===== src/rtl/vc_pkg.sv =====
// Shared definitions for the valid/ready <-> valid/credit converter pair.
// Both sides derive the credit counter width from the same function.
package vc_pkg;

    localparam int DEFAULT_CREDIT_NUM = 2;

    function automatic int credit_w(input int n);
        return $clog2(n + 1);
    endfunction

    typedef logic [credit_w(DEFAULT_CREDIT_NUM)-1:0] credit_cnt_t;

endpackage


===== src/rtl/vc_credit_counter.sv =====
// Saturating credit counter: +1 on inc, -1 on dec, sticky ovf on inc at MAX.
// Latency: count updates one edge after inc/dec; no backpressure (caller must not dec at zero).
// Backpressure: none; nonzero is the consumer's permission to dec.
module vc_credit_counter
    import vc_pkg::*;
#(
    parameter int MAX = 2,
    localparam int W = credit_w(MAX)
) (
    input  logic         clk,
    input  logic         rst,
    input  logic         inc,
    input  logic         dec,
    output logic [W-1:0] cnt,
    output logic         nonzero,
    output logic         ovf
);

    localparam logic [W-1:0] MAX_CNT = W'(MAX);

    always_ff @(posedge clk or posedge rst) begin
        if (rst) begin
            cnt <= '0;
            ovf <= 1'b0;
        end else begin
            case ({inc, dec})
                2'b10: begin
                    // A return with a full counter means the receiver over-granted.
                    if (cnt == MAX_CNT) ovf <= 1'b1;
                    else                cnt <= cnt + W'(1);
                end
                2'b01:   cnt <= cnt - W'(1);
                default: cnt <= cnt;
            endcase
        end
    end

    assign nonzero = (cnt != '0);

endmodule


===== src/rtl/vr_vc_converter.sv =====
// Valid/ready to valid/credit bridge: each accepted beat becomes a one-cycle m_valid_o pulse.
// Latency: 1 cycle from s-side fire to m_valid_o; 1 beat/cycle while credits last.
// Backpressure: s_ready_o drops as soon as the credit count reaches zero; no internal buffering.
module vr_vc_converter
    import vc_pkg::*;
#(
    parameter int DATA_WIDTH = 8,
    parameter int CREDIT_NUM = 2,
    localparam int CNT_W = credit_w(CREDIT_NUM)
) (
    input  logic                  clk,
    input  logic                  rst,
    input  logic [DATA_WIDTH-1:0] s_data_i,
    input  logic                  s_valid_i,
    output logic                  s_ready_o,
    output logic [DATA_WIDTH-1:0] m_data_o,
    output logic                  m_valid_o,
    input  logic                  m_credit_i,
    output logic [CNT_W-1:0]      credit_cnt_o,
    output logic                  credit_ovf_o
);

    logic fire;
    logic have_credit;

    assign s_ready_o = have_credit;
    assign fire      = s_valid_i & have_credit;

    vc_credit_counter #(
        .MAX(CREDIT_NUM)
    ) u_credit (
        .clk    (clk),
        .rst    (rst),
        .inc    (m_credit_i),
        .dec    (fire),
        .cnt    (credit_cnt_o),
        .nonzero(have_credit),
        .ovf    (credit_ovf_o)
    );

    // Payload only moves on fire so the link data is stable between beats.
    always_ff @(posedge clk or posedge rst) begin
        if (rst) begin
            m_valid_o <= 1'b0;
            m_data_o  <= '0;
        end else begin
            m_valid_o <= fire;
            if (fire) m_data_o <= s_data_i;
        end
    end

endmodule


===== config.mk =====
export PLATFORM = ihp-sg13g2
export DESIGN_NAME = vr_vc_converter
export DESIGN_NICKNAME = d
export VERILOG_FILES = /design/src/rtl/vc_pkg.sv /design/src/rtl/vc_credit_counter.sv /design/src/rtl/vr_vc_converter.sv
export SDC_FILE = /design/constraint.sdc
export NUM_CORES = 1
export LEC_CHECK = 0
export ABC_CLOCK_PERIOD_IN_PS = 800
export BUFFER_PORTS_ARGS = -buffer_cell sg13g2_buf_2
export CORE_AREA = 25 25 88 91
export CTS_CLUSTER_SIZE = 6
export DETAILED_ROUTE_END_ITERATION = 10
export DIE_AREA = 0 0 113 116
export GPL_ROUTABILITY_DRIVEN = 1
export PLACE_DENSITY = 0.54
export SETUP_SLACK_MARGIN = 0.15
export SLEW_MARGIN = 10
export SYNTH_ARGS = -nofsm -noshare
export SYNTH_HDL_FRONTEND = slang
export SYNTH_SLANG_ARGS = --single-unit

===== constraint.sdc =====
create_clock -name clk -period 0.8 [get_ports clk]
set_clock_uncertainty 0.05 [all_clocks]
set_input_delay 0.16 -clock clk [delete_from_list [all_inputs] [get_ports clk]]
set_output_delay 0.16 -clock clk [all_outputs]
set_load 0.02 [all_outputs]

==> results of run 1 <==
layer usage:
metal   wire length [um]  vias to the layer above  global-route usage (%)
Metal1                 -                      216                       -
Metal2               931                      167                    4.85
Metal3              1030                        0                    3.98
Metal4                 0                        0                       0
Metal5                 0                        -                       0
cells in the mapped netlist:
library cell | number | share of area (%)
a22oi_1 | 1 | 1.2
dfrbpq_1 | 12 | 66
and3_1 | 1 | 1.4
a21o_1 | 1 | 1.4
or2_1 | 1 | 1.0
nor2b_1 | 1 | 1.0
inv_1 | 3 | 1.8
nand2b_1 | 1 | 1.0
nor3_1 | 1 | 1.0
a21oi_1 | 2 | 2.0
mux2_1 | 8 | 16
or2_2 | 1 | 1.2
xor2_1 | 1 | 1.6
nor2_1 | 2 | 1.6
nand2_2 | 1 | 1.2
timing repair:
action                     in CTS  in global routing
setup endpoints to repair      25                 25
cloned                          0                  0
gates resized for setup        21                  4
setup buffers                   7                  1
hold buffers                    0                  0
worst reg2reg max path, delay by kind of cell, from the launching register on:
kind | cells | stage delay (ns)
flip-flops | 1 | 0.20
AND/OR/NAND/NOR | 2 | 0.18
multiplexers | 1 | 0.16
buffers and inverters | 1 | 0.09
final cells by class:
class / instances / area, um^2 / share of cell area, %
Timing Repair Buffer: 37 / 519 / 35.6
Inverter: 3 / 18.1 / 1.25
Multi-Input combinational cell: 22 / 287 / 19.7
Sequential cell: 12 / 606 / 41.6
Clock buffer: 3 / 27.2 / 1.87
kinds of logic after synthesis:
family                    synth area share (%)
and+or+nand+nor                           9.57
muxes                                     16.3
DFF                                       66.0
xor gates and xnor gates                  1.63
buffers and inverters                     1.83
AOI/OAI and AO/OA                         4.68
path summary, 6_finish.rpt:
check,start,end,slack (ns),cells after the start
min in group asynchronous,rst,m_data_o[3]$_DFFE_PP0P_,0.29,3
max reg2reg,u_credit.cnt[1]$_DFFE_PP0P_,m_data_o[0]$_DFFE_PP0P_,0.01,4
max in group asynchronous,rst,u_credit.cnt[1]$_DFFE_PP0P_,0.37,3
max,u_credit.cnt[1]$_DFFE_PP0P_,s_ready_o,0.002,2
min reg2reg,m_data_o[3]$_DFFE_PP0P_,m_data_o[3]$_DFFE_PP0P_,0.30,1
min,s_data_i[2],m_data_o[2]$_DFFE_PP0P_,0.14,2
power breakdown:
part | internal (mW) | switching [mW]
logic | 0.862 | 0.466
registers | 1.23 | 0.119
clock network | 0.0750 | 0.113
state kept, by name (all words and copies together), names as in the netlist:
name	cells
m_data_o	8
m_valid_o	1
u_credit.cnt	2
u_credit.ovf	1
cell usage in the layout, fill, tap and decap left out, types with 2 or more instances in the layout:
master,instances
buf_2,16
dfrbpq_1,2
a21oi_1,2
mux2_1,8
inv_1,2
dfrbpq_2,10
buf_8,13
buf_1,9
nor2_1,2
buf_4,2
per-stage QoR:
| step | cells | area [um^2] | setup TNS, ns | worst slack [ns] |
|---|---|---|---|---|
| 2_1_floorplan | 37 | 894 | -0.308 | -0.0385 |
| 3_3_place_gp | 66 | 1170 | 0 | 0.0404 |
| 3_5_place_dp | 66 | 1170 | 0 | 0.0197 |
| 4_1_cts | 76 | 1440 | -0.0121 | -0.0121 |
| 5_1_grt | 77 | 1460 | -0.112 | -0.0287 |
| 6_report | 77 | 1460 | 0 | 0.00174 |
==> impl_metrics.csv, run 1 <==
group,metric,value,unit
routing,via_count,383,
clock_network,clock_latency,0.16,ns
critical_path,cp_cell_sequence,"or2_2 -> buf_4",
floorplanning,die_h,116,um
power_and_ir_drop,vdd_drop_max,6520,uV
clock_network,cts_buffer_depth,2,
clock_network,clkTransAtPathRegs,0.07,ns
floorplanning,initial_core_util,22.2,%
critical_path,slowest_delay,0.20,ns
clock_network,root_buffer,"buf_2",
critical_path,cp-end-kind,"primary output",
placement,globalplace.congestion,0.529,
routing,dr.pass1.iters,2,
clock_network,htreeDepth,1,
cells_and_area,finish.utilization,36.3,%
power_and_ir_drop,p_per_area,1970,mW/mm^2
global_route,grt_usage,2.19,%
cells_and_area,n_antenna_cell,0,
power_and_ir_drop,p_total,2.87,mW
timing,drv_fanout,0,
run_status,status,"finished, final reports clean",
synth,synth_cell_type_count,15,
global_route,grt_remaining_overflow,0,
floorplanning,dieArea,0.0131,mm^2
timing,hold_violations,0,
critical_path,slowest_stage,"dfrbpq_2",
critical_path,cp_data_required_time,0.59,ns
routing,drt-vias-per-instance,4.97,
hold_path,holdCritPathClass,"in -> reg",
global_route,grt_pass1_wl,3030,um
floorplanning,rows,17,
synth,synth_area,891,um^2
synth,synth_seq_cells,12,
floorplanning,nWellTaps,0,
cells_and_area,drive_gt1_share,57.1,%
placement,dpl.hpwl,1590,um
clock_network,cts_tree,"done",
critical_path,cp-start-kind,"flip-flop",
cells_and_area,syn_to_final_growth,63.5,%
power_and_ir_drop,p_leak,172,nW
routing,first_iter_violations,1,
cells_and_area,fill_cells,258,
timing,rsz0062_at_grt,"true",
global_route,grt_pass1_vias,435,
critical_path,crit_family,"flip-flops",
critical_path,cp_data_arrival_time,0.59,ns
floorplanning,fp.dieW,113,um
placement,io_buffers,24,
synth,synthCells,37,
timing,fmax,1250,MHz
critical_path,crit_buf_inv,1,
routing,drc,0,
flow_run,cap_violations,0,
routing,totalWireLength,1960,um
synth,syn-num-nets,49,
clock_network,cts_buffers,3,
timing,setup_viol,0,
routing,drtAntennaViolNets,0,
cells_and_area,nets,91,
timing,hold_ws,0.136,ns
timing,worstMarginPinSlew,0.115,ns
clock_network,clock-sinks,12,
critical_path,path_class,"reg -> out",
global_route,grt_max_degree,9,
synth,avgSynthCellArea,24.1,um^2
timing,min_period,0.798,ns
timing,slew_headroom,95.4,%
timing,maxSlewViolCount,0,
synth,ys_seq_area_share,66.0,%
floorplanning,io_pins,25,
critical_path,crit_fanout,2,
global_route,antenna_found_initial,0,
floorplanning,core-area,0.00401,mm^2
synth,yosys_warnings,1,
routing,wl_per_cell,25.5,um
timing,fin_crit_sh,99.8,%
Power figures use the tool's default switching activity.
==> run 2, diff against run 1 <==
Settings changed: CELL_PAD_IN_SITES_DETAIL_PLACEMENT set to 0, CELL_PAD_IN_SITES_GLOBAL_PLACEMENT set to 1, PLACE_DENSITY 0.54 to 0.63.
==> run 2 against run 1 <==
Effect of this change: the flow now finishes with violations (setup timing); sequential cell count unchanged; routed wire length increased by 10%; clock power increased by 12%; combinational power increased by 23%; sequential power about the same.
==> impl_metrics.csv, run 2 (synthesis results as in run 1) <==
group,metric,value,unit
timing,maxSlewViolCount,0,
critical_path,slowest_stage,"dfrbpq_2",
cells_and_area,layout_common_cells,"buf_8 (19), buf_2 (16), dfrbpq_2 (10)",
critical_path,cp_cell_sequence,"or2_2 -> nand2_2 -> buf_8 -> mux2_1",
placement,dp_cells,67,
timing,setup_viol,4,
routing,dr.pass1.iters,4,
run_status,violations,"setup timing",
routing,wl_metal2,1190,um
critical_path,cp-start-kind,"flip-flop",
routing,wl_per_cell,26.4,um
placement,globalplace.congestion,0.523,
clock_network,cts_tree,"done",
timing,fmax,1240,MHz
hold_path,hold_path.startpoint,"s_data_i[7]",
cells_and_area,fill_cells,257,
power_and_ir_drop,swShare,24.4,%
global_route,antenna_found_initial,0,
routing,wl_metal4,10,um
power_and_ir_drop,vdd_drop_max,8010,uV
floorplanning,io_pins,25,
timing,min_period,0.809,ns
timing,setup_ws,-0.00930,ns
routing,drt-vias-per-instance,4.99,
power_and_ir_drop,p_switching,0.777,mW
power_and_ir_drop,p_total,3.18,mW
timing,rsz0062_at_grt,"true",
power_and_ir_drop,p_leak,164,nW
clock_network,cts_hold_buf,0,
power_and_ir_drop,p_comb_share,51.2,%
placement,placed_cell_area,0.00119,mm^2
cells_and_area,regMostFlops,"m_data_o",
critical_path,slowest_delay,0.19,ns
global_route,grt_remaining_overflow,0,
critical_path,crit_buf_inv,1,
power_and_ir_drop,p_int,2.41,mW
critical_path,reg2reg_to,"m_data_o[5]$_DFFE_PP0P_",
floorplanning,nWellTaps,0,
timing,fin_crit_sh,101,%
placement,io_buffers,24,
timing,worstMarginPinSlew,0.168,ns
timing,fin_tns_setup,-0.0229,ns
hold_path,holdCritPathClass,"in -> reg",
cells_and_area,drive_gt1_share,63.4,%
clock_network,clock-sinks,12,
floorplanning,fp.dieW,113,um
critical_path,crit_start,"u_credit.cnt[1]$_DFFE_PP0P_",
critical_path,cp_data_required_time,0.80,ns
global_route,grt_pass1_vias,441,
critical_path,crit_family,"simple AND/OR/NAND/NOR gates",
clock_network,cts_buffers,3,
floorplanning,die_h,116,um
global_route,grt_max_degree,8,
routing,drc,0,
hold_path,hold-path-cell-count,2,
clock_network,clkTransAtPathRegs,0.07,ns
clock_network,htreeDepth,1,
critical_path,r2r_slack,-0.009,ns
cells_and_area,largest_reg_flops,8,
flow_run,cap_violations,0,
run_status,status,"complete, but fails checks",
critical_path,endpoint,"m_data_o[5]$_DFFE_PP0P_",
cells_and_area,nets,95,
cells_and_area,top_regs,"m_data_o: 8 flops, u_credit.cnt: 2 flops",
power_and_ir_drop,p_per_area,1990,mW/mm^2
clock_network,clock_latency,0.16,ns
power_and_ir_drop,clkPwrFrac,6.6,%
cells_and_area,n_antenna_cell,0,
critical_path,cp-end-kind,"flip-flop",
critical_path,reg2reg_from,"u_credit.cnt[1]$_DFFE_PP0P_",
critical_path,path_depth,4,
cells_and_area,finalNonFillerCells,82,
cells_and_area,design_area,0.00160,mm^2
routing,via_count,409,
routing,totalWireLength,2160,um
timing,drv_fanout,0,
placement,dpl.hpwl,1620,um
routing,first_iter_violations,22,
global_route,grt_usage,2.24,%
critical_path,path_class,"reg -> reg",
floorplanning,core-area,0.00401,mm^2
critical_path,cp_data_arrival_time,0.81,ns
timing,hold_violations,0,
cells_and_area,final_common_cell,"buf_8",
routing,drtAntennaViolNets,0,
power_and_ir_drop,pwr-share-seq,42.2,%
critical_path,crit_fanout,6,
floorplanning,rows,17,
clock_network,root_buffer,"buf_2",
routing,routed-wl-metal3,960,um
cells_and_area,syn_to_final_growth,79.6,%
critical_path,r2r_cells,4,
floorplanning,dieArea,0.0131,mm^2
timing,slew_headroom,93.3,%
floorplanning,initial_core_util,22.2,%
global_route,grt_pass1_wl,2980,um
clock_network,cts_buffer_depth,2,
-- run 2: cell count changes in the layout (fill, tap and decap cells not counted) --
cell	previous run	this run
buf_4	2	1
buf_8	13	19
inv_1	2	1
inv_4	0	1
nor2_1	2	1
nor2_2	0	1
nor3_1	1	0
nor3_2	0	1
-- run 2: worst min path at each step --
stage / endpoint / slack, ns
after global placement: u_credit.ovf$_DFFE_PP0P_ / 0.22
after CTS: m_data_o[7]$_DFFE_PP0P_ / 0.12
after detailed placement: u_credit.ovf$_DFFE_PP0P_ / 0.23
final: m_data_o[7]$_DFFE_PP0P_ / 0.12
after floorplan: m_data_o[0]$_DFFE_PP0P_ / 0.24
after global routing: m_data_o[7]$_DFFE_PP0P_ / 0.10
-- run 2: repair_timing --
item	in CTS	in global routing
pin swaps	0	1
setup buffers	6	5
setup endpoints to repair	25	25
gates resized for setup	23	13
-- run 2: layout make-up --
| cell class | count | area (um^2) | share of cell area (%) |
|---|---|---|---|
| sequential | 12 | 606 | 37.9 |
| clock buffer | 4 | 34.5 | 2.15 |
| inverter | 3 | 23.6 | 1.47 |
| timing repair buffer | 41 | 639 | 39.9 |
| multi-input combinational | 22 | 298 | 18.6 |
-- run 2: power by group through the flow --
stage	Sequential (mW)	Combinational, mW	Clock (mW)
finish	1.35	1.63	0.210
global route	1.37	1.73	0.244
CTS	1.33	1.41	0.223
detailed placement	1.29	0.883	0
global placement	1.29	0.877	0
floorplan	1.47	0.277	0
-- run 2: per-stage QoR --
| step | worst slack (ns) | hold WS (ns) | util, % |
|---|---|---|---|
| after floorplan | -0.0385 | 0.241 | - |
| after global placement | 0.0362 | 0.224 | 29.7 |
| after detailed placement | 0.0187 | 0.226 | 29.7 |
| after CTS | -0.0279 | 0.118 | 36.8 |
| after global routing | -0.0475 | 0.100 | 39.9 |
| final | -0.00930 | 0.123 | 39.9 |
-- run 2: worst reg2reg max path: stages, from the launching register on --
cell	delay, ns
dfrbpq_2	0.19
or2_2	0.15
nand2_2	0.06
buf_8	0.09
mux2_1	0.16
-- run 2: layer usage --
layer	global-route usage [%]	vias up	share of wire [%]
Metal1	-	225	-
Metal2	5.17	182	55
Metal3	3.89	2	44
Metal4	0	0	0.46
Metal5	0	-	0
==> run 3, diff against run 2 <==
Settings changed: CELL_PAD_IN_SITES_GLOBAL_PLACEMENT 1 to 2, PLACE_DENSITY 0.63 to 0.72.
==> run 3 against run 2 <==
Effect of this change: total power fell by 5.8%; via count fell by 5.1%; highest routed layer unchanged; clock power fell by 9%; global-route usage fell by 0.086 points; the flow still finishes with violations (setup timing); worst hold slack improved by 0.0056 ns.
==> impl_metrics.csv, run 3 (synthesis results as in run 1) <==
group,metric,value,unit
cells_and_area,n_antenna_cell,0,
cells_and_area,drive_gt1_share,60.5,%
timing,worstMarginPinSlew,0.123,ns
routing,first_iter_violations,11,
critical_path,path_depth,2,
critical_path,reg2reg_from,"u_credit.cnt[0]$_DFFE_PP0P_",
routing,drt-vias-per-instance,5.11,
clock_network,htreeDepth,1,
clock_network,cts_hold_buf,0,
flow_run,cap_violations,0,
clock_network,clkTransAtPathRegs,0.07,ns
floorplanning,dieArea,0.0131,mm^2
floorplanning,die_h,116,um
critical_path,cp_data_arrival_time,0.60,ns
floorplanning,fp.dieW,113,um
cells_and_area,nets,90,
floorplanning,core-area,0.00401,mm^2
cells_and_area,top_regs,"m_data_o: 8 flops, u_credit.cnt: 2 flops",
cells_and_area,final_common_cell,"buf_8",
clock_network,cts_buffer_depth,2,
critical_path,slowest_delay,0.20,ns
cells_and_area,largest_reg_flops,8,
clock_network,clock-sinks,12,
routing,via_count,388,
timing,setup_viol,2,
placement,dpl.hpwl,1610,um
clock_network,cts_buffers,3,
floorplanning,initial_core_util,22.2,%
critical_path,crit_start,"u_credit.cnt[0]$_DFFE_PP0P_",
global_route,grt_max_degree,9,
critical_path,reg2reg_to,"m_data_o[4]$_DFFE_PP0P_",
timing,fin_tns_setup,-0.00905,ns
critical_path,crit_fanout,2,
critical_path,endpoint,"s_ready_o",
placement,io_buffers,24,
timing,hold_violations,0,
cells_and_area,syn_to_final_growth,68.8,%
timing,fmax,1240,MHz
critical_path,r2r_cells,4,
critical_path,cp-start-kind,"flip-flop",
floorplanning,rows,17,
global_route,grt_pass1_vias,423,
floorplanning,nWellTaps,0,
critical_path,cp-end-kind,"primary output",
timing,rsz0062_at_grt,"true",
clock_network,root_buffer,"buf_2",
timing,min_period,0.805,ns
critical_path,slowest_stage,"dfrbpq_2",
routing,dr.pass1.iters,3,
clock_network,clock_latency,0.17,ns
critical_path,crit_buf_inv,1,
power_and_ir_drop,p_leak,171,nW
critical_path,cp_cell_sequence,"or2_2 -> buf_4",
placement,globalplace.congestion,0.546,
timing,drv_fanout,0,
hold_path,holdCritPathClass,"in -> reg",
run_status,status,"complete, but fails checks",
global_route,grt_usage,2.15,%
global_route,grt_remaining_overflow,0,
routing,wl_per_cell,26.9,um
timing,fin_crit_sh,101,%
critical_path,cp_data_required_time,0.59,ns
critical_path,r2r_slack,0.01,ns
routing,totalWireLength,2050,um
timing,slew_headroom,95.1,%
critical_path,crit_family,"flip-flops",
timing,maxSlewViolCount,0,
global_route,antenna_found_initial,0,
floorplanning,io_pins,25,
cells_and_area,regMostFlops,"m_data_o",
critical_path,path_class,"reg -> out",
routing,routed-wl-metal3,1070,um
power_and_ir_drop,vdd_drop_max,8590,uV
routing,wl_metal4,6,um
cells_and_area,layout_common_cells,"buf_8 (16), buf_2 (15), mux2_1 (8), dfrbpq_2 (8), buf_1 (5)",
run_status,violations,"setup timing",
clock_network,cts_tree,"done",
routing,drc,0,
power_and_ir_drop,p_per_area,1990,mW/mm^2
cells_and_area,finish.utilization,37.5,%
timing,setup_ws,-0.00509,ns
global_route,grt_pass1_wl,2890,um
routing,wl_metal2,975,um
routing,drtAntennaViolNets,0,
[run 3: cell types whose count changed in the layout (fill, tap and decap cells not counted), moves of 2 or more]
cell,previous run,this run
buf_1,9,5
buf_4,1,3
buf_8,19,16
dfrbpq_1,2,4
dfrbpq_2,10,8
[run 3: how the worst min path moves through the flow]
| stage | startpoint | end | slack [ns] | cells after the start |
|---|---|---|---|---|
| after global routing | s_data_i[7] | m_data_o[7]$_DFFE_PP0P_ | 0.11 | 2 |
| after CTS | s_data_i[7] | m_data_o[7]$_DFFE_PP0P_ | 0.13 | 2 |
| final | s_data_i[7] | m_data_o[7]$_DFFE_PP0P_ | 0.13 | 2 |
| after detailed placement | u_credit.ovf$_DFFE_PP0P_ | u_credit.ovf$_DFFE_PP0P_ | 0.23 | 1 |
| after global placement | u_credit.ovf$_DFFE_PP0P_ | u_credit.ovf$_DFFE_PP0P_ | 0.23 | 1 |
| after floorplan | s_data_i[0] | m_data_o[0]$_DFFE_PP0P_ | 0.24 | 1 |
[run 3: repair_timing]
item	in CTS	in global routing
setup buffers	4	3
pin swaps	0	2
gates cloned	0	0
resized for setup	17	10
endpoints found under the setup margin	24	25
[run 3: power breakdown]
part / switching [mW] / internal [mW]
Sequential: 0.121 / 1.22
Combinational: 0.498 / 0.967
Clock: 0.116 / 0.0751
Total: 0.736 / 2.26
[run 3: cell type report]
type,instances,area [um^2]
clock buffer,3,27.2
fill,254,2510
inverter,3,18.1
multi-input combinational,22,290
sequential,12,602
timing repair buffer,36,566
[run 3: stage by stage]
stage / instance area (um^2) / total power [mW] / setup WS [ns] / instances / hold WS, ns
floorplan: 894 / 1.74 / -0.0385 / 37 / 0.241
global placement: 1190 / 2.17 / 0.0385 / 66 / 0.230
detailed placement: 1190 / 2.17 / 0.0271 / 66 / 0.231
CTS: 1420 / 2.83 / -0.0128 / 73 / 0.129
global route: 1500 / 3.15 / -0.0556 / 76 / 0.115
finish: 1500 / 3.00 / -0.00509 / 76 / 0.128
[run 3: worst register-to-register path: cells and delay by family (launching register included)]
| kind | cells | stage delay (ns) |
|---|---|---|
| buffers and inverters | 1 | 0.08 |
| flip-flops | 1 | 0.20 |
| multiplexers | 1 | 0.15 |
| AND/OR/NAND/NOR | 2 | 0.20 |
[run 3: routing by layer]
layer | GRT usage (%) | vias to the layer above | part of all wire (%)
Metal1 | - | 215 | -
Metal2 | 4.82 | 171 | 48
Metal3 | 3.86 | 2 | 52
Metal4 | 0 | 0 | 0.29
Metal5 | 0 | - | 0
